## config.mk

```make
export PLATFORM = asap7
export DESIGN_NAME = tt_pin_bist
export DESIGN_NICKNAME = d
export VERILOG_FILES = /design/src/rtl/tt_pin_bist.sv
export SDC_FILE = /design/constraint.sdc
export NUM_CORES = 1
export LEC_CHECK = 0
export ABC_AREA = 1
export BUFFER_PORTS_ARGS = -buffer_cell BUFx2_ASAP7_75t_R
export CORE_MARGIN = 0.5
export CORE_UTILIZATION = 54
export CORNER = WC
export CTS_CLUSTER_DIAMETER = 8
export DETAILED_ROUTE_END_ITERATION = 12
export PLACE_DENSITY = 0.79
export SYNTH_ARGS = -nofsm -noshare
export SYNTH_HDL_FRONTEND = slang
export SYNTH_SLANG_ARGS = --single-unit
export TNS_END_PERCENT = 10
```

## constraint.sdc

```tcl
# times in ps, capacitances in fF
create_clock -name clk -period 400 [get_ports clk]
set_input_delay 40 -clock clk [delete_from_list [all_inputs] [get_ports clk]]
set_output_delay 40 -clock clk [all_outputs]
set_load 0.5 [all_outputs]
```

## src/rtl/tt_pin_bist.sv

```systemverilog
// rtl/tt_pin_bist.sv - LFSR stimulus / MISR signature self-test harness for an 8-in/8-out user design
module tt_pin_bist #(
  parameter int unsigned NUM_VECTORS = 256,
  parameter int unsigned RST_CYCLES  = 4,
  parameter int unsigned SETTLE      = 2,
  parameter logic [7:0]  SEED        = 8'hA5
) (
  input  logic        clk,
  input  logic        rst_n,
  input  logic        ena,
  input  logic        start,
  input  logic [15:0] expected_sig,
  input  logic [7:0]  dut_uo_out,
  output logic [7:0]  stim_ui_in,
  output logic        dut_rst_n,
  output logic        busy,
  output logic        done,
  output logic        pass,
  output logic [15:0] signature
);

  typedef enum logic [1:0] {IDLE, DRST, APPLY, DONE} state_t;

  localparam logic [7:0]  RST_LAST = 8'(RST_CYCLES - 1);
  localparam logic [15:0] VEC_LAST = 16'(NUM_VECTORS - 1);
  localparam logic [7:0]  SETTLE_V = 8'(SETTLE);

  state_t      state_q, state_d;
  logic [7:0]  lfsr_q, lfsr_d;
  logic [15:0] misr_q, misr_d;
  logic [15:0] vcnt_q, vcnt_d;
  logic [7:0]  settle_q, settle_d;
  logic [7:0]  rcnt_q, rcnt_d;
  logic [7:0]  stim_d;
  logic        dut_rst_n_d, busy_d, done_d, pass_d;
  logic [7:0]  lfsr_step;
  logic [15:0] misr_step;

  // x^8+x^6+x^5+x^4+1 Fibonacci LFSR; x^16+x^15+x^13+x^4+1 MISR
  assign lfsr_step = {lfsr_q[6:0], lfsr_q[7] ^ lfsr_q[5] ^ lfsr_q[4] ^ lfsr_q[3]};
  assign misr_step = {misr_q[14:0], misr_q[15] ^ misr_q[14] ^ misr_q[12] ^ misr_q[3]}
                     ^ {8'h00, dut_uo_out};

  assign signature = misr_q;

  always_comb begin
    state_d     = state_q;
    lfsr_d      = lfsr_q;
    misr_d      = misr_q;
    vcnt_d      = vcnt_q;
    settle_d    = settle_q;
    rcnt_d      = rcnt_q;
    stim_d      = stim_ui_in;
    dut_rst_n_d = dut_rst_n;
    busy_d      = busy;
    done_d      = done;
    pass_d      = pass;
    case (state_q)
      IDLE, DONE: begin
        if (start) begin
          state_d     = DRST;
          lfsr_d      = SEED;
          misr_d      = 16'h0000;
          vcnt_d      = 16'h0000;
          rcnt_d      = 8'h00;
          done_d      = 1'b0;
          pass_d      = 1'b0;
          busy_d      = 1'b1;
          dut_rst_n_d = 1'b0;
          stim_d      = 8'h00;
        end
      end
      DRST: begin
        if (rcnt_q == RST_LAST) begin
          state_d     = APPLY;
          dut_rst_n_d = 1'b1;
          stim_d      = lfsr_q;
          settle_d    = SETTLE_V;
        end else begin
          rcnt_d = rcnt_q + 8'd1;
        end
      end
      APPLY: begin
        if (settle_q == 8'h00) begin
          misr_d = misr_step;
          lfsr_d = lfsr_step;
          vcnt_d = vcnt_q + 16'd1;
          if (vcnt_q == VEC_LAST) begin
            // The verdict uses the post-capture signature so done and pass rise together.
            state_d = DONE;
            busy_d  = 1'b0;
            done_d  = 1'b1;
            pass_d  = (misr_step == expected_sig);
          end else begin
            stim_d   = lfsr_step;
            settle_d = SETTLE_V;
          end
        end else begin
          settle_d = settle_q - 8'd1;
        end
      end
      default: state_d = IDLE;
    endcase
  end

  always_ff @(posedge clk or negedge rst_n) begin
    if (!rst_n) begin
      state_q    <= IDLE;
      lfsr_q     <= SEED;
      misr_q     <= 16'h0000;
      vcnt_q     <= 16'h0000;
      settle_q   <= 8'h00;
      rcnt_q     <= 8'h00;
      stim_ui_in <= 8'h00;
      dut_rst_n  <= 1'b1;
      busy       <= 1'b0;
      done       <= 1'b0;
      pass       <= 1'b0;
    end else if (ena) begin
      state_q    <= state_d;
      lfsr_q     <= lfsr_d;
      misr_q     <= misr_d;
      vcnt_q     <= vcnt_d;
      settle_q   <= settle_d;
      rcnt_q     <= rcnt_d;
      stim_ui_in <= stim_d;
      dut_rst_n  <= dut_rst_n_d;
      busy       <= busy_d;
      done       <= done_d;
      pass       <= pass_d;
    end
  end

endmodule

```

=== Word-level counts from Yosys, hierarchy flattened ===
Cells that the tools add are included.

* Register bits after elaboration: 70
* Bits of input ports: 28
* Output and inout port bits: 28

* Add/subtract/negate cells: 3
* Equal/unequal tests: 13
* Mux-type cells: 37
* Bitwise gates (word level): 7
* Reduce and logical (&&, ||, !) cells: 13

{| class="wikitable"
|+ Operator list
! operator !! number
|-
| $mux 8 || 10
|-
| $pmux 16 s2 || 2
|-
| $mux 16 || 3
|-
| $pmux 8 s2 || 3
|-
| $pmux 8 s3 || 1
|-
| $add 16x1->16 const B || 1
|-
| $eq 16x16->1 || 1
|-
| $eq 16x8->1 const B || 1
|-
| $reduce_and 4->1 || 4
|-
| $xor 16x8->16 || 1
|-
| $reduce_and 5->1 || 3
|-
| $ne 2x2->1 const B || 6
|-
| $mux 1 || 9
|-
| $add 8x1->8 const B || 1
|-
| $eq 8x2->1 const B || 1
|-
| $logic_not 8->1 || 1
|-
| $mux 2 || 4
|-
| $pmux 1 s2 || 4
|-
| $sub 8x1->8 const B || 1
|-
| $pmux 2 s3 || 1
|-
| $reduce_bool 2->1 || 3
|-
| $xor 1x1->1 || 6
|-
| $eq 2x2->1 const B || 2
|-
| $ne 3x3->1 const B || 1
|-
| other kinds (3) || 3
|}

=== Depth between registers and ports, before layout ===
Gate-level depths: netlist of run 1.

* Depth in word-level cells: 8
* Gate-level depth with buffers: 11
* Depth with buffers taken out: 10

=== Least setup slack after synthesis of run 1 ===
Ideal clock, no wire load.

* Path kind: register to register
* From: register state_q[0]
* To: register vcnt_q[15]
* Library setup time: 35.6 ps
* Arrival time: 419.4 ps
* Data required time: 364.4 ps
* Path slack: -54.9 ps
* Cell stages (with the launch flop): 11
* Buffers on the path: 3
* Period minus slack after synthesis: 454.9 ps
* Path through: DFFASRHQNx1 INVx2 NAND2x2 NAND2x1 OA21x2 BUFx6f AND4x1 BUFx6f BUFx12f NAND2x1 NAND2x2

* Longest elaborated chain between the ends: 4

{| class="wikitable"
|+ Ends and longest elaborated chain
! element !! line !! text
|-
| from (decl) || 28 || <nowiki>state_t state_q, state_d;</nowiki>
|-
| from (signal assigned) || 120 || <nowiki>state_q <= state_d;</nowiki>
|-
| $eq 2x2->1 / $logic_not 2->1 (equally long branches) || 58 || <nowiki>case (state_q)</nowiki>
|-
| $reduce_or 2->1 || 58 ||
|-
| $ne 2x2->1 (no source line) / $reduce_bool 2->1 (equally long branches) || -- ||
|-
| $reduce_and 4->1 (no source line) || -- ||
|-
| to (signal assigned) || 123 || <nowiki>vcnt_q <= vcnt_d;</nowiki>
|-
| to (decl) || 31 || <nowiki>logic [15:0] vcnt_q, vcnt_d;</nowiki>
|}

Parallel ways exist; a longest one is shown, timed or not.
A chain may end at the register's enable or synchronous reset.

=== Worst setup path in the final report of run 1 ===
* From: register settle_q[1]
* To: register lfsr_q[6]

* Longest elaborated chain between the ends: 3

{| class="wikitable"
|+ Ends and longest elaborated chain
! element !! line !! text
|-
| from (decl) || 32 || <nowiki>logic [7:0] settle_q, settle_d;</nowiki>
|-
| from (signal assigned) || 124 || <nowiki>settle_q <= settle_d;</nowiki>
|-
| $logic_not 8->1 || 84 || <nowiki>if (settle_q == 8'h00) begin</nowiki>
|-
| $ne 2x2->1 (no source line) || -- ||
|-
| $reduce_and 4->1 (no source line) || -- ||
|-
| to (signal assigned) || 121 || <nowiki>lfsr_q <= lfsr_d;</nowiki>
|-
| to (decl) || 29 || <nowiki>logic [7:0] lfsr_q, lfsr_d;</nowiki>
|}

Every way passes these cells.

==> results of run 1 <==
## how the worst min path moves through the flow
stage	startpoint	endpoint	slack (ps)	depth (start not counted)
2_1_floorplan	rst_n	dut_rst_n$_DFFE_PN1P_	-3	0
3_3_place_gp	rst_n	settle_q[0]$_DFFE_PN0P_	76	1
3_5_place_dp	rst_n	settle_q[0]$_DFFE_PN0P_	77	1
4_1_cts	rst_n	dut_rst_n$_DFFE_PN1P_	9	4
5_1_grt	rst_n	lfsr_q[5]$_DFFE_PN1P_	7	4
6_report	rst_n	lfsr_q[5]$_DFFE_PN1P_	9	4
## registers in the layout, indices dropped and copies added, names as in the netlist
register    flops
busy            1
lfsr_q          8
pass            1
dut_rst_n       1
vcnt_q         16
settle_q        8
stim_ui_in      8
state_q         2
done            1
signature      16
rcnt_q          8
## cell usage in the layout (no fill, tap or decap), types with 6 or more instances in the layout
cell / count
AND2x2_ASAP7_75t_R: 14
AND3x1_ASAP7_75t_R: 9
AO21x1_ASAP7_75t_R: 26
AO21x2_ASAP7_75t_R: 15
AOI21x1_ASAP7_75t_R: 13
BUFx2_ASAP7_75t_R: 117
BUFx3_ASAP7_75t_R: 12
BUFx4_ASAP7_75t_R: 9
BUFx6f_ASAP7_75t_R: 8
DFFASRHQNx1_ASAP7_75t_R: 70
INVx1_ASAP7_75t_R: 74
INVx2_ASAP7_75t_R: 11
NAND2x1_ASAP7_75t_R: 47
NAND2x2_ASAP7_75t_R: 13
NAND3x2_ASAP7_75t_R: 6
NOR2x1_ASAP7_75t_R: 57
OA21x2_ASAP7_75t_R: 8
OAI21x1_ASAP7_75t_R: 39
OAI22x1_ASAP7_75t_R: 7
TIEHIx1_ASAP7_75t_R: 70
XNOR2x2_ASAP7_75t_R: 9
XOR2x2_ASAP7_75t_R: 21
## kinds of logic after synthesis
family / count (synthesis)
and+or+nand+nor: 171
AOI/OAI and AO/OA: 112
buffers and inverters: 100
DFF: 70
xor gates and xnor gates: 30
other: 1
## what timing repair did
item	in CTS	in global routing
setup buffers	4	2
cloned	0	0
hold buffers	10	0
gates resized for setup	23	4
hold endpoints to repair	38	0
endpoints found under the setup margin	67	67
pin swaps	10	7
## final cells by class
type                            count  area [sq um]  area share [%]
Sequential cell                    70         26.54           31.50
Timing Repair Buffer              139         11.21           13.31
Clock inverter                      2        0.1604          0.1904
Inverter                           88         4.155           4.933
Clock buffer                       14         1.618           1.921
Tie cell                           70         3.062           3.635
Tap cell                           80         2.333           2.770
Multi-Input combinational cell    313         35.15           41.73
## tightest hold or removal path: cells and delay by family
family	cells	cell delay, ps
buf+inv	4	100
## synth_stat cells
| cell | n |
|---|---|
| AOI21x1_ASAP7_75t_R | 13 |
| INVx5_ASAP7_75t_R | 1 |
| OR3x1_ASAP7_75t_R | 5 |
| BUFx12f_ASAP7_75t_R | 2 |
| NOR3x2_ASAP7_75t_R | 1 |
| OAI22x1_ASAP7_75t_R | 7 |
| DFFASRHQNx1_ASAP7_75t_R | 70 |
| TIEHIx1_ASAP7_75t_R | 1 |
| NAND3x1_ASAP7_75t_R | 11 |
| OA21x2_ASAP7_75t_R | 8 |
| BUFx2_ASAP7_75t_R | 1 |
| XNOR2x2_ASAP7_75t_R | 9 |
| BUFx4f_ASAP7_75t_R | 1 |
| AO21x1_ASAP7_75t_R | 26 |
| NOR2x2_ASAP7_75t_R | 1 |
| AND2x4_ASAP7_75t_R | 1 |
| AOI22x1_ASAP7_75t_R | 4 |
| XOR2x2_ASAP7_75t_R | 21 |
| INVx2_ASAP7_75t_R | 13 |
| AND4x1_ASAP7_75t_R | 6 |
| INVx1_ASAP7_75t_R | 74 |
| BUFx3_ASAP7_75t_R | 1 |
| NAND2x1_ASAP7_75t_R | 47 |
| AND2x2_ASAP7_75t_R | 16 |
| BUFx6f_ASAP7_75t_R | 7 |
| AO21x2_ASAP7_75t_R | 15 |
| NOR3x1_ASAP7_75t_R | 1 |
| NAND2x2_ASAP7_75t_R | 13 |
| OAI21x1_ASAP7_75t_R | 39 |
| NOR2x1_ASAP7_75t_R | 59 |
| AND3x1_ASAP7_75t_R | 10 |
## routing by layer
layer	part of all wire, %	track usage, %
M2	38	23.02
M3	53	21.89
M4	6.4	1.866
M5	2.5	3.070
M6	0	0
M7	0	0
## power by group through the flow
stage,clock network (mW),registers [mW],logic (mW)
floorplan,0,0.248,0.401
global placement,0,0.245,0.507
detailed placement,0,0.246,0.514
CTS,0.116,0.243,0.546
global route,0.120,0.246,0.580
finish,0.115,0.243,0.552
==> metrics list, run 1 <==
- The run finished, with violations left.
* Failing checks: negative setup slack
- After technology mapping, the gate count stands at 484.
* Power density of the placed cells: 10790 mW/mm^2
* Switching power of the nets: 394.9 uW
- Full die area: 146.5 sq um
- Total internal power: slightly above 500 uW
* Combinational family with the most area after synthesis: simple AND/OR/NAND/NOR gates
* Clock buffer depth: 2
- Worst path top cell family by delay: simple AND/OR/NAND/NOR gates
* Sum of M4 wire segment lengths after detailed routing: between 70 and 80 microns
* Final Setup Violations: 67
* Final setup TNS: -1295 ps
* Worst Max-Slew Pin Slew: 214.4 ps
- The floorplan step defined a core boundary enclosing 119.0 sq um.
- Hold violation total from the final report: 0
- Bufs and invs on worst path: 1
- From synthesis to final layout, the design area changed by 26.47%.
* Via count of the first global-routing pass: 4595
- Effective utilization at floorplan: 55.98%
* M3 routed WL: 620 microns
- The repair_antennas step left the layout with diodes totalling 0.
- Across all setup checks in the final design, the least slack found is -28.40 ps.
- The largest single stage delay on the critical path is ~110 ps.
- The number of max-slew violations in the final report was 0.
* Setup slack of the most critical reg-to-reg path: -28 ps
- Reported max-cap violation count: 0
- Layout Nets: 719
* Worst IR drop on VDD: ~5.1 mV
- Of the total synthesized cell area, the portion taken by AND, OR, NAND and NOR gates is 25.53%.
* Count of placed standard cells in the final layout, fillers left out: 776
- Critical path cell sequence: NAND2x2, NOR3x2, NAND2x2, OAI21x1, NAND2x2, NOR2x2, BUFx2, NOR2x1, AO21x1
- The worst pin sits at a relative slew slack of 33.01%.
- The first global-routing pass estimated 1.995 mm of wire.
- DRC Markers: 0
- The number of clock buffers added by TritonCTS is 9.
- A synthesized cell averages 0.1376 sq um.
- The tightest min-delay check is of the in2async type.
- Period utilisation layout: 107.1%
- In this design, the critical path's most frequently occurring cell is NAND2x2_ASAP7_75t_R.
- Lkg Pwr: between 900 and 1000 nW
- Die H: 12.11 microns
- RSZ-0062 raised after global routing: yes
- The share of total power dissipated in sequential elements is 26.7%.
- Of the total synthesized cell area, the portion taken by full adders, half adders and majority gates is 0%.
- Data on the critical path arrives at its endpoint at just under 500 ps.
- Of the post-synthesis cell area, the dominant cell type holds 39.84%.
- Clock skew on the completed layout was measured at 6.353 ps.
- Summed instance area of the synthesized netlist: 66.60 sq um
- Once layout is complete, the utilization of the core stands at 70.80%.
- The first TritonRoute pass finished after 2 iterations.
- After detailed routing, the average wire length per cell comes to 1.500 microns.
- For this block, the via count after detailed routing is 4691.
* End point of the critical path: lfsr_q[6]$_DFFE_PN0P_
* Site row count: 40
- Synthesis inferred 70 register bits.
- Of the total power, the share spent switching nets is between 40% and 50%.
- H-tree levels: 3
* Number of distinct library cells after synthesis: 31
* Number of top-level pins: 56
- Vias per Instance: 6.045
- Combinational cells account for about 61% of the total power.
* Critical-path maximum fanout: 5
- WL M2: 439 microns
* Compound-gate portion of the synthesized area: between 10% and 20%
- Overflow left after global routing: 0
- Summed over all layers, the routed wires come to 1.164 mm.
* Yosys warns: 1
* Clock period minus worst slack: ~430 ps
* Final total power: 909.2 uW
- Entering global routing, the biggest net connects 31 pins.
- For this run, the top clock speed supported by timing is 2.334 GHz.
- Routed Antenna Nets: 0
- Width of the die: around 12 microns
- Clock tree from TritonCTS: built
- Sorting the synthesized cells by area gives the leading types as DFFASRHQNx1_ASAP7_75t_R 40%, NOR2x1_ASAP7_75t_R 7.7%, OAI21x1_ASAP7_75t_R 6.8%, NAND2x1_ASAP7_75t_R 6.2%, XOR2x2_ASAP7_75t_R 5.1%.
- Clock latency on the worst-skew pair: 91 ps
- The critical path runs through a total of 9 cells.
* Sum of net half-perimeters after detailed placement: 884.1 microns
- The congestion estimate from routability-driven global placement came to around 0.55.
* Global-route total usage across every layer: 10.21%
- The synthesized netlist devotes 7.224% of its cell area to XOR and XNOR gates.
- Worst setup slack after placement: -46.58 ps
- For this block, the initial DRC count from the detailed router was 71.
- Summing the sequential cell areas from Yosys gives 39.84% of the chip area.
- In this run the cell area measured after placement is 79.72 sq um.
* Library cell occupying the most area in the post-synthesis netlist: DFFASRHQNx1_ASAP7_75t_R
* Worst flop-to-flop path endpoint: lfsr_q[6]$_DFFE_PN0P_
- The worst setup path is of the reg2reg kind.
* Number of filler cells placed in the layout: 629
* Design Area, Final: 84.23 sq um
* Category of the worst setup path capture point: flop
* Startpoint of the worst setup timing path: settle_q[1]$_DFFE_PN0P_
- Number of port buffers: 55
- Share of layout cells above drive strength 1: around 38%
* Cell with the largest stage delay on the worst path: DFFASRHQNx1_ASAP7_75t_R
- CP startpoint kind: flop
- Clock-pin slew on the worst setup and hold paths: 35 ps
* Reg2Reg Depth: 9
- Root cell of the clock tree: BUFx4_ASAP7_75t_R
* Clk sinks: 70
- Once placement completed, the tool counted placed cells totaling roughly 740.
- Data on the critical path is required at its endpoint by 464 ps.
* Clk network pwr share: 12.6%
* Hold Slack: 9.181 ps
- The worst register-to-register path begins at settle_q[1]$_DFFE_PN0P_.
No activity file was read; power rests on OpenSTA's default activity.
==> inputs of run 2 (changes only) <==
--- a/config.mk
+++ b/config.mk
@@ -13,6 +13,7 @@
 export CTS_CLUSTER_DIAMETER = 8
 export DETAILED_ROUTE_END_ITERATION = 12
 export PLACE_DENSITY = 0.79
+export RECOVER_POWER = 50
 export SYNTH_ARGS = -nofsm -noshare
 export SYNTH_HDL_FRONTEND = slang
 export SYNTH_SLANG_ARGS = --single-unit
==> run 2 against run 1 <==
The run still ends with negative setup slack unresolved. Sequential power hardly changed. First-iteration DRC count is 1.4% lower. Global-route usage stayed put. Via count hardly changed. Clock power hardly changed. Critical path type unchanged. Highest routed layer unchanged.
==> metrics list, run 2 (same netlist as run 1, synthesis figures left out) <==
- The run finished, with violations left.
- The final reports fail on negative setup slack.
- The number of hold-slack violations in the final timing report was 0.
- The min-delay analysis places its worst path in the category in2reg.
* Placed Instance Area: 79.72 sq um
- The first global-routing pass estimated 1.995 mm of wire.
- Of the cells placed in the final design, the portion with a size suffix greater than 1 is 37.93%.
- 0 antenna diodes ended up in the layout.
- CTS placed an instance of BUFx4_ASAP7_75t_R at the clock tree root.
* Number of detailed-route iterations in the first pass: 2
- In the detailed route, the total length drawn on M3 is 620 microns.
- Setup WS post-layout: -28.20 ps
- The die covers 146.5 sq um.
* Final setup TNS: -1290 ps
- The H-tree was split into 3 levels.
* Clock buffer depth: 2
* Number of DRC markers after the initial detailed-route iteration: 70
- Arrival time at the worst endpoint: ~490 ps
* Layout Nets: 719
- TritonCTS built the clock tree.
* Most frequent cell on the critical path: NAND2x2_ASAP7_75t_R
* Reported max-cap violation count: 0
- In the layout the commonest cells are 119 x BUFx2_ASAP7_75t_R, 74 x INVx1_ASAP7_75t_R, 70 x DFFASRHQNx1_ASAP7_75t_R, 70 x TIEHIx1_ASAP7_75t_R, 57 x NOR2x1_ASAP7_75t_R.
- Routed Antenna Nets: 0
- For this block, wires on M2 add up to about 440 microns.
- Clk sinks: 70
- The initial utilization of the core area, before any placement, comes to between 50% and 60%.
- IR analysis of the VDD net gives a maximum drop of between 5 and 6 mV.
- The library cell used most frequently in the layout, excluding fill and tap cells, is BUFx2_ASAP7_75t_R.
- Together, buffers and inverters on the worst path number 1.
- Along the worst path, the maximum fanout reaches 5.
* DRC Markers: 0
- The floorplan step set the die width to between 10 and 15 microns.
* Core area: 119.0 sq um
- Slowest Stage Delay on Critical Path: 114 ps
- RSZ-0062 raised after global routing: yes
* Setup CP Type: reg2reg
- At the end of routability-driven placement, the weighted congestion stood at 0.5458.
* Worst path top cell family by delay: simple AND/OR/NAND/NOR gates
* Largest net degree at the start of global routing: 31
- Clock-pin slew was measured on the worst setup and hold paths at about 33 ps.
- Via count of the first global-routing pass: 4595
- The floorplan has 40 rows.
* Total clock buffers created by CTS: 9
- Signed area change from the synthesized netlist to the final layout: 26.38%
* Avg WL per Cell: about 1.5 microns
- After legalization and detailed placement, the total HPWL measured a little under 900 microns.
* Worst rel slew slack: 32.84%
* Sum of M4 wire segment lengths after detailed routing: around 75 microns
* Worst Max-Slew Pin Slew: 214.9 ps
- Final Setup Violations: 66
- Max Clk Rate: 2.335 GHz
- At the worst endpoint, the required time is about 460 ps.
* CP startpoint kind: flop
- The number of max-slew violations in the final report is 0.
- Using the TritonRoute via totals, the vias-per-cell ratio works out to 6.044.
- Number of port buffers: 55
* Critical path cell sequence: NAND2x2, NOR3x2, NAND2x2, OAI21x1, NAND2x2, NOR2x2, BUFx2, NOR2x1, AO21x1
- The clock arrives with 6.327 ps of skew.
- For this block, the via count after detailed routing is ~4700.
* Lkg Pwr: 931.4 nW
* Die H: 12.11 microns
- Design Area, Final: between 80 and 90 sq um
- Power density of the placed cells: 10800 mW/mm^2
- For the finished layout, the period the worst path requires is 428.2 ps.
- DRT Wirelength: 1.165 mm
* Overflow left after global routing: 0
* Category of the worst setup path capture point: flop
- For the worst-skew pair, the clock arrives at the later sink with an insertion delay of 91 ps.
- The slowest stage of the critical path belongs to the cell DFFASRHQNx1_ASAP7_75t_R.
* Global-route total usage across every layer: between 10% and 20%
* Period utilisation layout: 107.0%
- 56 I/O pins were placed.
==> run 2: cell type report <==
| type | count | area (sq um) |
|---|---|---|
| clock buffer | 14 | 1.618 |
| clock inverter | 2 | 0.1604 |
| fill | 630 | 34.80 |
| inverter | 88 | 4.155 |
| multi-input combinational | 313 | 35.15 |
| sequential | 70 | 26.54 |
| tap | 80 | 2.333 |
| tie | 70 | 3.062 |
| timing repair buffer | 139 | 11.15 |
==> run 2: final timing paths <==
path                                      startpoint  depth (start not counted)                   endpoint  slack, ps
min                                              ena                          3      dut_rst_n$_DFFE_PN1P_         15
min reg2reg                stim_ui_in[5]$_DFFE_PN0P_                          1  stim_ui_in[5]$_DFFE_PN0P_         82
max                          settle_q[1]$_DFFE_PN0P_                          9      lfsr_q[6]$_DFFE_PN0P_        -28
min in group asynchronous                      rst_n                          4      lfsr_q[5]$_DFFE_PN1P_         19
max reg2reg                  settle_q[1]$_DFFE_PN0P_                          9      lfsr_q[6]$_DFFE_PN0P_        -28
max in group asynchronous                      rst_n                          5      rcnt_q[6]$_DFFE_PN0P_        223
==> run 2: repair_timing <==
item / CTS / global route
pin swaps: 10 / 7
resized for setup: 23 / 4
endpoints found under the setup margin: 67 / 67
hold buffers: 10 / 0
endpoints found under the hold margin: 38 / 0
setup buffers: 4 / 2
==> run 2: worst register-to-register path, stage by stage (launching register included) <==
cell and delay (ps):
DFFASRHQNx1_ASAP7_75t_R 114, NAND2x2_ASAP7_75t_R 36, NOR3x2_ASAP7_75t_R 27, NAND2x2_ASAP7_75t_R 22, OAI21x1_ASAP7_75t_R 32, NAND2x2_ASAP7_75t_R 36, NOR2x2_ASAP7_75t_R 38, BUFx2_ASAP7_75t_R 52
NOR2x1_ASAP7_75t_R 19, AO21x1_ASAP7_75t_R 28
==> run 2: where the power goes <==
group	switching, mW	internal (mW)
registers	0.0444	0.198
logic	0.294	0.257
clock network	0.0563	0.0584
==> run 2: stage by stage <==
step / std cells / utilization, % / setup WS [ps] / hold WS (ps) / power [mW]
2_1_floorplan: 553 / - / -54.48 / -2.842 / 0.6488
5_1_grt: 776 / 70.75 / -43.55 / 9.341 / 0.9463
3_5_place_dp: 744 / 67.01 / -46.58 / 76.95 / 0.7604
6_report: 776 / 70.75 / -28.20 / 14.59 / 0.9090
4_1_cts: 774 / 70.56 / -29.30 / 9.191 / 0.9046
3_3_place_gp: 744 / 67.01 / -32.07 / 76.11 / 0.7516
==> run 2: routing by layer <==
| metal | part of all wire (%) | global-route usage (%) |
|---|---|---|
| M7 | 0 | 0 |
| M6 | 0 | 0 |
| M5 | 2.5 | 3.070 |
| M4 | 6.4 | 1.866 |
| M3 | 53 | 21.89 |
| M2 | 38 | 23.02 |
==> inputs of run 3 (changes only) <==
--- a/config.mk
+++ b/config.mk
@@ -14,6 +14,7 @@
 export DETAILED_ROUTE_END_ITERATION = 12
 export PLACE_DENSITY = 0.79
 export RECOVER_POWER = 50
+export SETUP_SLACK_MARGIN = 15.0
 export SYNTH_ARGS = -nofsm -noshare
 export SYNTH_HDL_FRONTEND = slang
 export SYNTH_SLANG_ARGS = --single-unit
==> run 3 against run 2 <==
Hold slack got worse by 2.4 ps. Highest routed layer unchanged. Clock skew increased by 0.79 ps. Count of clock-buffer cells in the layout decreased by 3. Maximum frequency increased by 1.0%. Cell count unchanged. Global-route usage decreased by 0.16 points. Combinational power about the same. Wire length decreased by 2.0%. The run still ends with negative setup slack unresolved. Setup slack improved by 4.3 ps.
==> metrics list, run 3 (same netlist as run 1, synthesis figures left out) <==
- The smallest clock period supported by the final layout is computed as ~420 ps.
* Setup WS post-layout: -23.91 ps
- DRC Markers: 0
* Share of layout cells above drive strength 1: 37.93%
* Worst Max-Slew Pin Slew: roughly 250 ps
- In this run, flip-flops and latches consume approximately a quarter of the power.
- Site row count: 40
* Layout Nets: 719
- The finished layout holds 776 standard cells, fillers aside.
* Clock latency on the worst-skew pair: 93 ps
- For this block, the via count after detailed routing is 4724.
- Static timing analysis puts the maximum clock frequency at 2.359 GHz.
* Full die area: between 100 and 150 sq um
- For the worst setup path, the data required time is roughly 470 ps.
* Die H: 12.11 microns
- Dividing the detail-routed via count by the number of cells gives ~6.
- Width of the die: 12.11 microns
- RSZ-0062 raised after global routing: yes
* Placed cell count: 745
- For this configuration, the core starts out at a cell density of 55.98%.
* Highest-count cells in the layout ignoring fill and taps: 116 x BUFx2_ASAP7_75t_R, 72 x INVx1_ASAP7_75t_R, 70 x DFFASRHQNx1_ASAP7_75t_R, 70 x TIEHIx1_ASAP7_75t_R, 56 x NOR2x1_ASAP7_75t_R
- Clock tree synthesis found a total of 70 sinks.
* Critical-path maximum fanout: 12
- Classification of the worst-slack hold path: in2reg
- For this run, the total global-route usage over all layers was measured as about 10%.
- The first detailed-routing pass took 2 iterations.
- Final Setup Violations: 62
- The flow ran to the end, but the final reports show violations.
* CP startpoint kind: flop
- Final setup TNS: -1010 ps
* Sum of net half-perimeters after detailed placement: 894.2 microns
- Setup Skew: 7.122 ps
- Avg WL per Cell: 1.472 microns
* Combinational power share: 60.6%
* Design Area, Final: 83.70 sq um
* Via count of the first global-routing pass: 4580
* Diode count: 0
* Largest net degree at the start of global routing: 36
* H-tree levels: 3
* Switching power as a share of total power: 43.62%
* Hold violation total from the final report: 0
- Final GP Congestion: around 0.54
- Clock buffer depth: 2
- The checks that failed: negative setup slack.
- Category of the worst setup path capture point: flop
- Placed Instance Area: 80.23 sq um
- Port buffering added 55 buffers.
- Final total power: 908.3 uW
- In this run the tightest slew margin relative to its limit is 20.67%.
- For this design the total switching power over the nets is 396.2 uW.
- Reported max-cap violation count: 0
- Lkg Pwr: 934.1 nW
- Root cell of the clock tree: BUFx4_ASAP7_75t_R
* Number of filler cells placed in the layout: 590
- Signed area change from the synthesized netlist to the final layout: 25.68%
- Leaving out fill and tap cells, the most frequent cell in the layout is BUFx2_ASAP7_75t_R.
- The number of max-slew violations in the final report was 0.
- Clk network pwr share: roughly 13%
- After detailed routing, the total wire length is between 1 and 1.5 mm.
* Total clock buffers created by CTS: 9
* Clock tree from TritonCTS: built
- The region available for standard cell placement spans around 120 sq um.
* Global-route wire length before repair: between 1.5 and 2 mm
- Fin util: 70.36%
- The worst path uses 106.0% of the clock period.
- Arrival time at the worst endpoint: 489 ps
* Overflow left after global routing: 0
- The critical path is of the reg2reg type.
- Number of DRC markers after the initial detailed-route iteration: 69
- During I/O placement, the number of pins put on the boundary was 56.
* Power density of the placed cells: 10850 mW/mm^2
- Worst IR drop on VDD: 4.823 mV
- Once detail routing completed, the nets flagged for antenna violations numbered 0.
- Clock-pin slew was measured on the worst setup and hold paths at 37 ps.
* Total internal power: 511.1 uW
## run 3: path summary, 6_finish.rpt
check | startpoint | cells past startpoint | slack (ps) | end
setup / recovery | settle_q[1]$_DFFE_PN0P_ | 9 | -24 | signature[13]$_DFFE_PN0P_
hold / removal | ena | 3 | 12 | dut_rst_n$_DFFE_PN1P_
setup reg to reg | settle_q[1]$_DFFE_PN0P_ | 9 | -24 | signature[13]$_DFFE_PN0P_
hold reg to reg | stim_ui_in[3]$_DFFE_PN0P_ | 1 | 82 | stim_ui_in[3]$_DFFE_PN0P_
max in group asynchronous | rst_n | 4 | 179 | signature[7]$_DFFE_PN0P_
min in group asynchronous | rst_n | 3 | 37 | done$_DFFE_PN0P_
## run 3: per-layer routing
metal	global-route usage (%)	wire [microns]	part of all wire, %
M5	2.596	34	3.0
M3	21.27	600	53
M6	0	0	0
M4	2.272	95	8.3
M7	0	0	0
M2	22.96	412	36
## run 3: cell type report
cell class / count / area [sq um] / share of cell area [%]
tie cells: 70 / 3.062 / 3.658
clock buffers: 11 / 1.298 / 1.550
flip-flops and latches: 70 / 26.54 / 31.70
well taps: 80 / 2.333 / 2.787
inverters: 88 / 4.199 / 5.017
clock inverters: 5 / 0.4957 / 0.5922
multi-input cells: 313 / 34.50 / 41.21
repair buffers: 139 / 11.28 / 13.48
## run 3: metrics by stage
stage,worst slack [ps],hold slack (ps)
2_1_floorplan,-54.48,-2.842
5_1_grt,-40.52,8.317
3_5_place_dp,-28.27,83.41
3_3_place_gp,-23.34,82.79
6_report,-23.91,12.19
4_1_cts,-25.46,10.48
## run 3: worst max-delay path, stage by stage (launching register included)
cell,delay [ps]
DFFASRHQNx1_ASAP7_75t_R,112
NAND2x2_ASAP7_75t_R,39
NOR3x2_ASAP7_75t_R,28
NAND2x2_ASAP7_75t_R,21
OAI21x1_ASAP7_75t_R,30
NAND2x2_ASAP7_75t_R,34
NOR2x2_ASAP7_75t_R,36
BUFx6f_ASAP7_75t_R,46
NOR2x1_ASAP7_75t_R,20
AO21x2_ASAP7_75t_R,28
## run 3: timing repair
item	4_1_cts	5_1_grt
setup endpoints to repair	68	68
endpoints found under the hold margin	39	0
hold buffers	9	0
pin swaps	8	6
setup buffers	2	4
gates cloned	0	0
gates resized for setup	18	5
## run 3: power groups by stage
stage               Clock (mW)  Sequential [mW]  Combinational (mW)
floorplan                    0            0.248               0.402
global placement             0            0.244               0.522
detailed placement           0            0.246               0.528
CTS                      0.118            0.242               0.545
global route             0.122            0.245               0.579
finish                   0.117            0.241               0.550
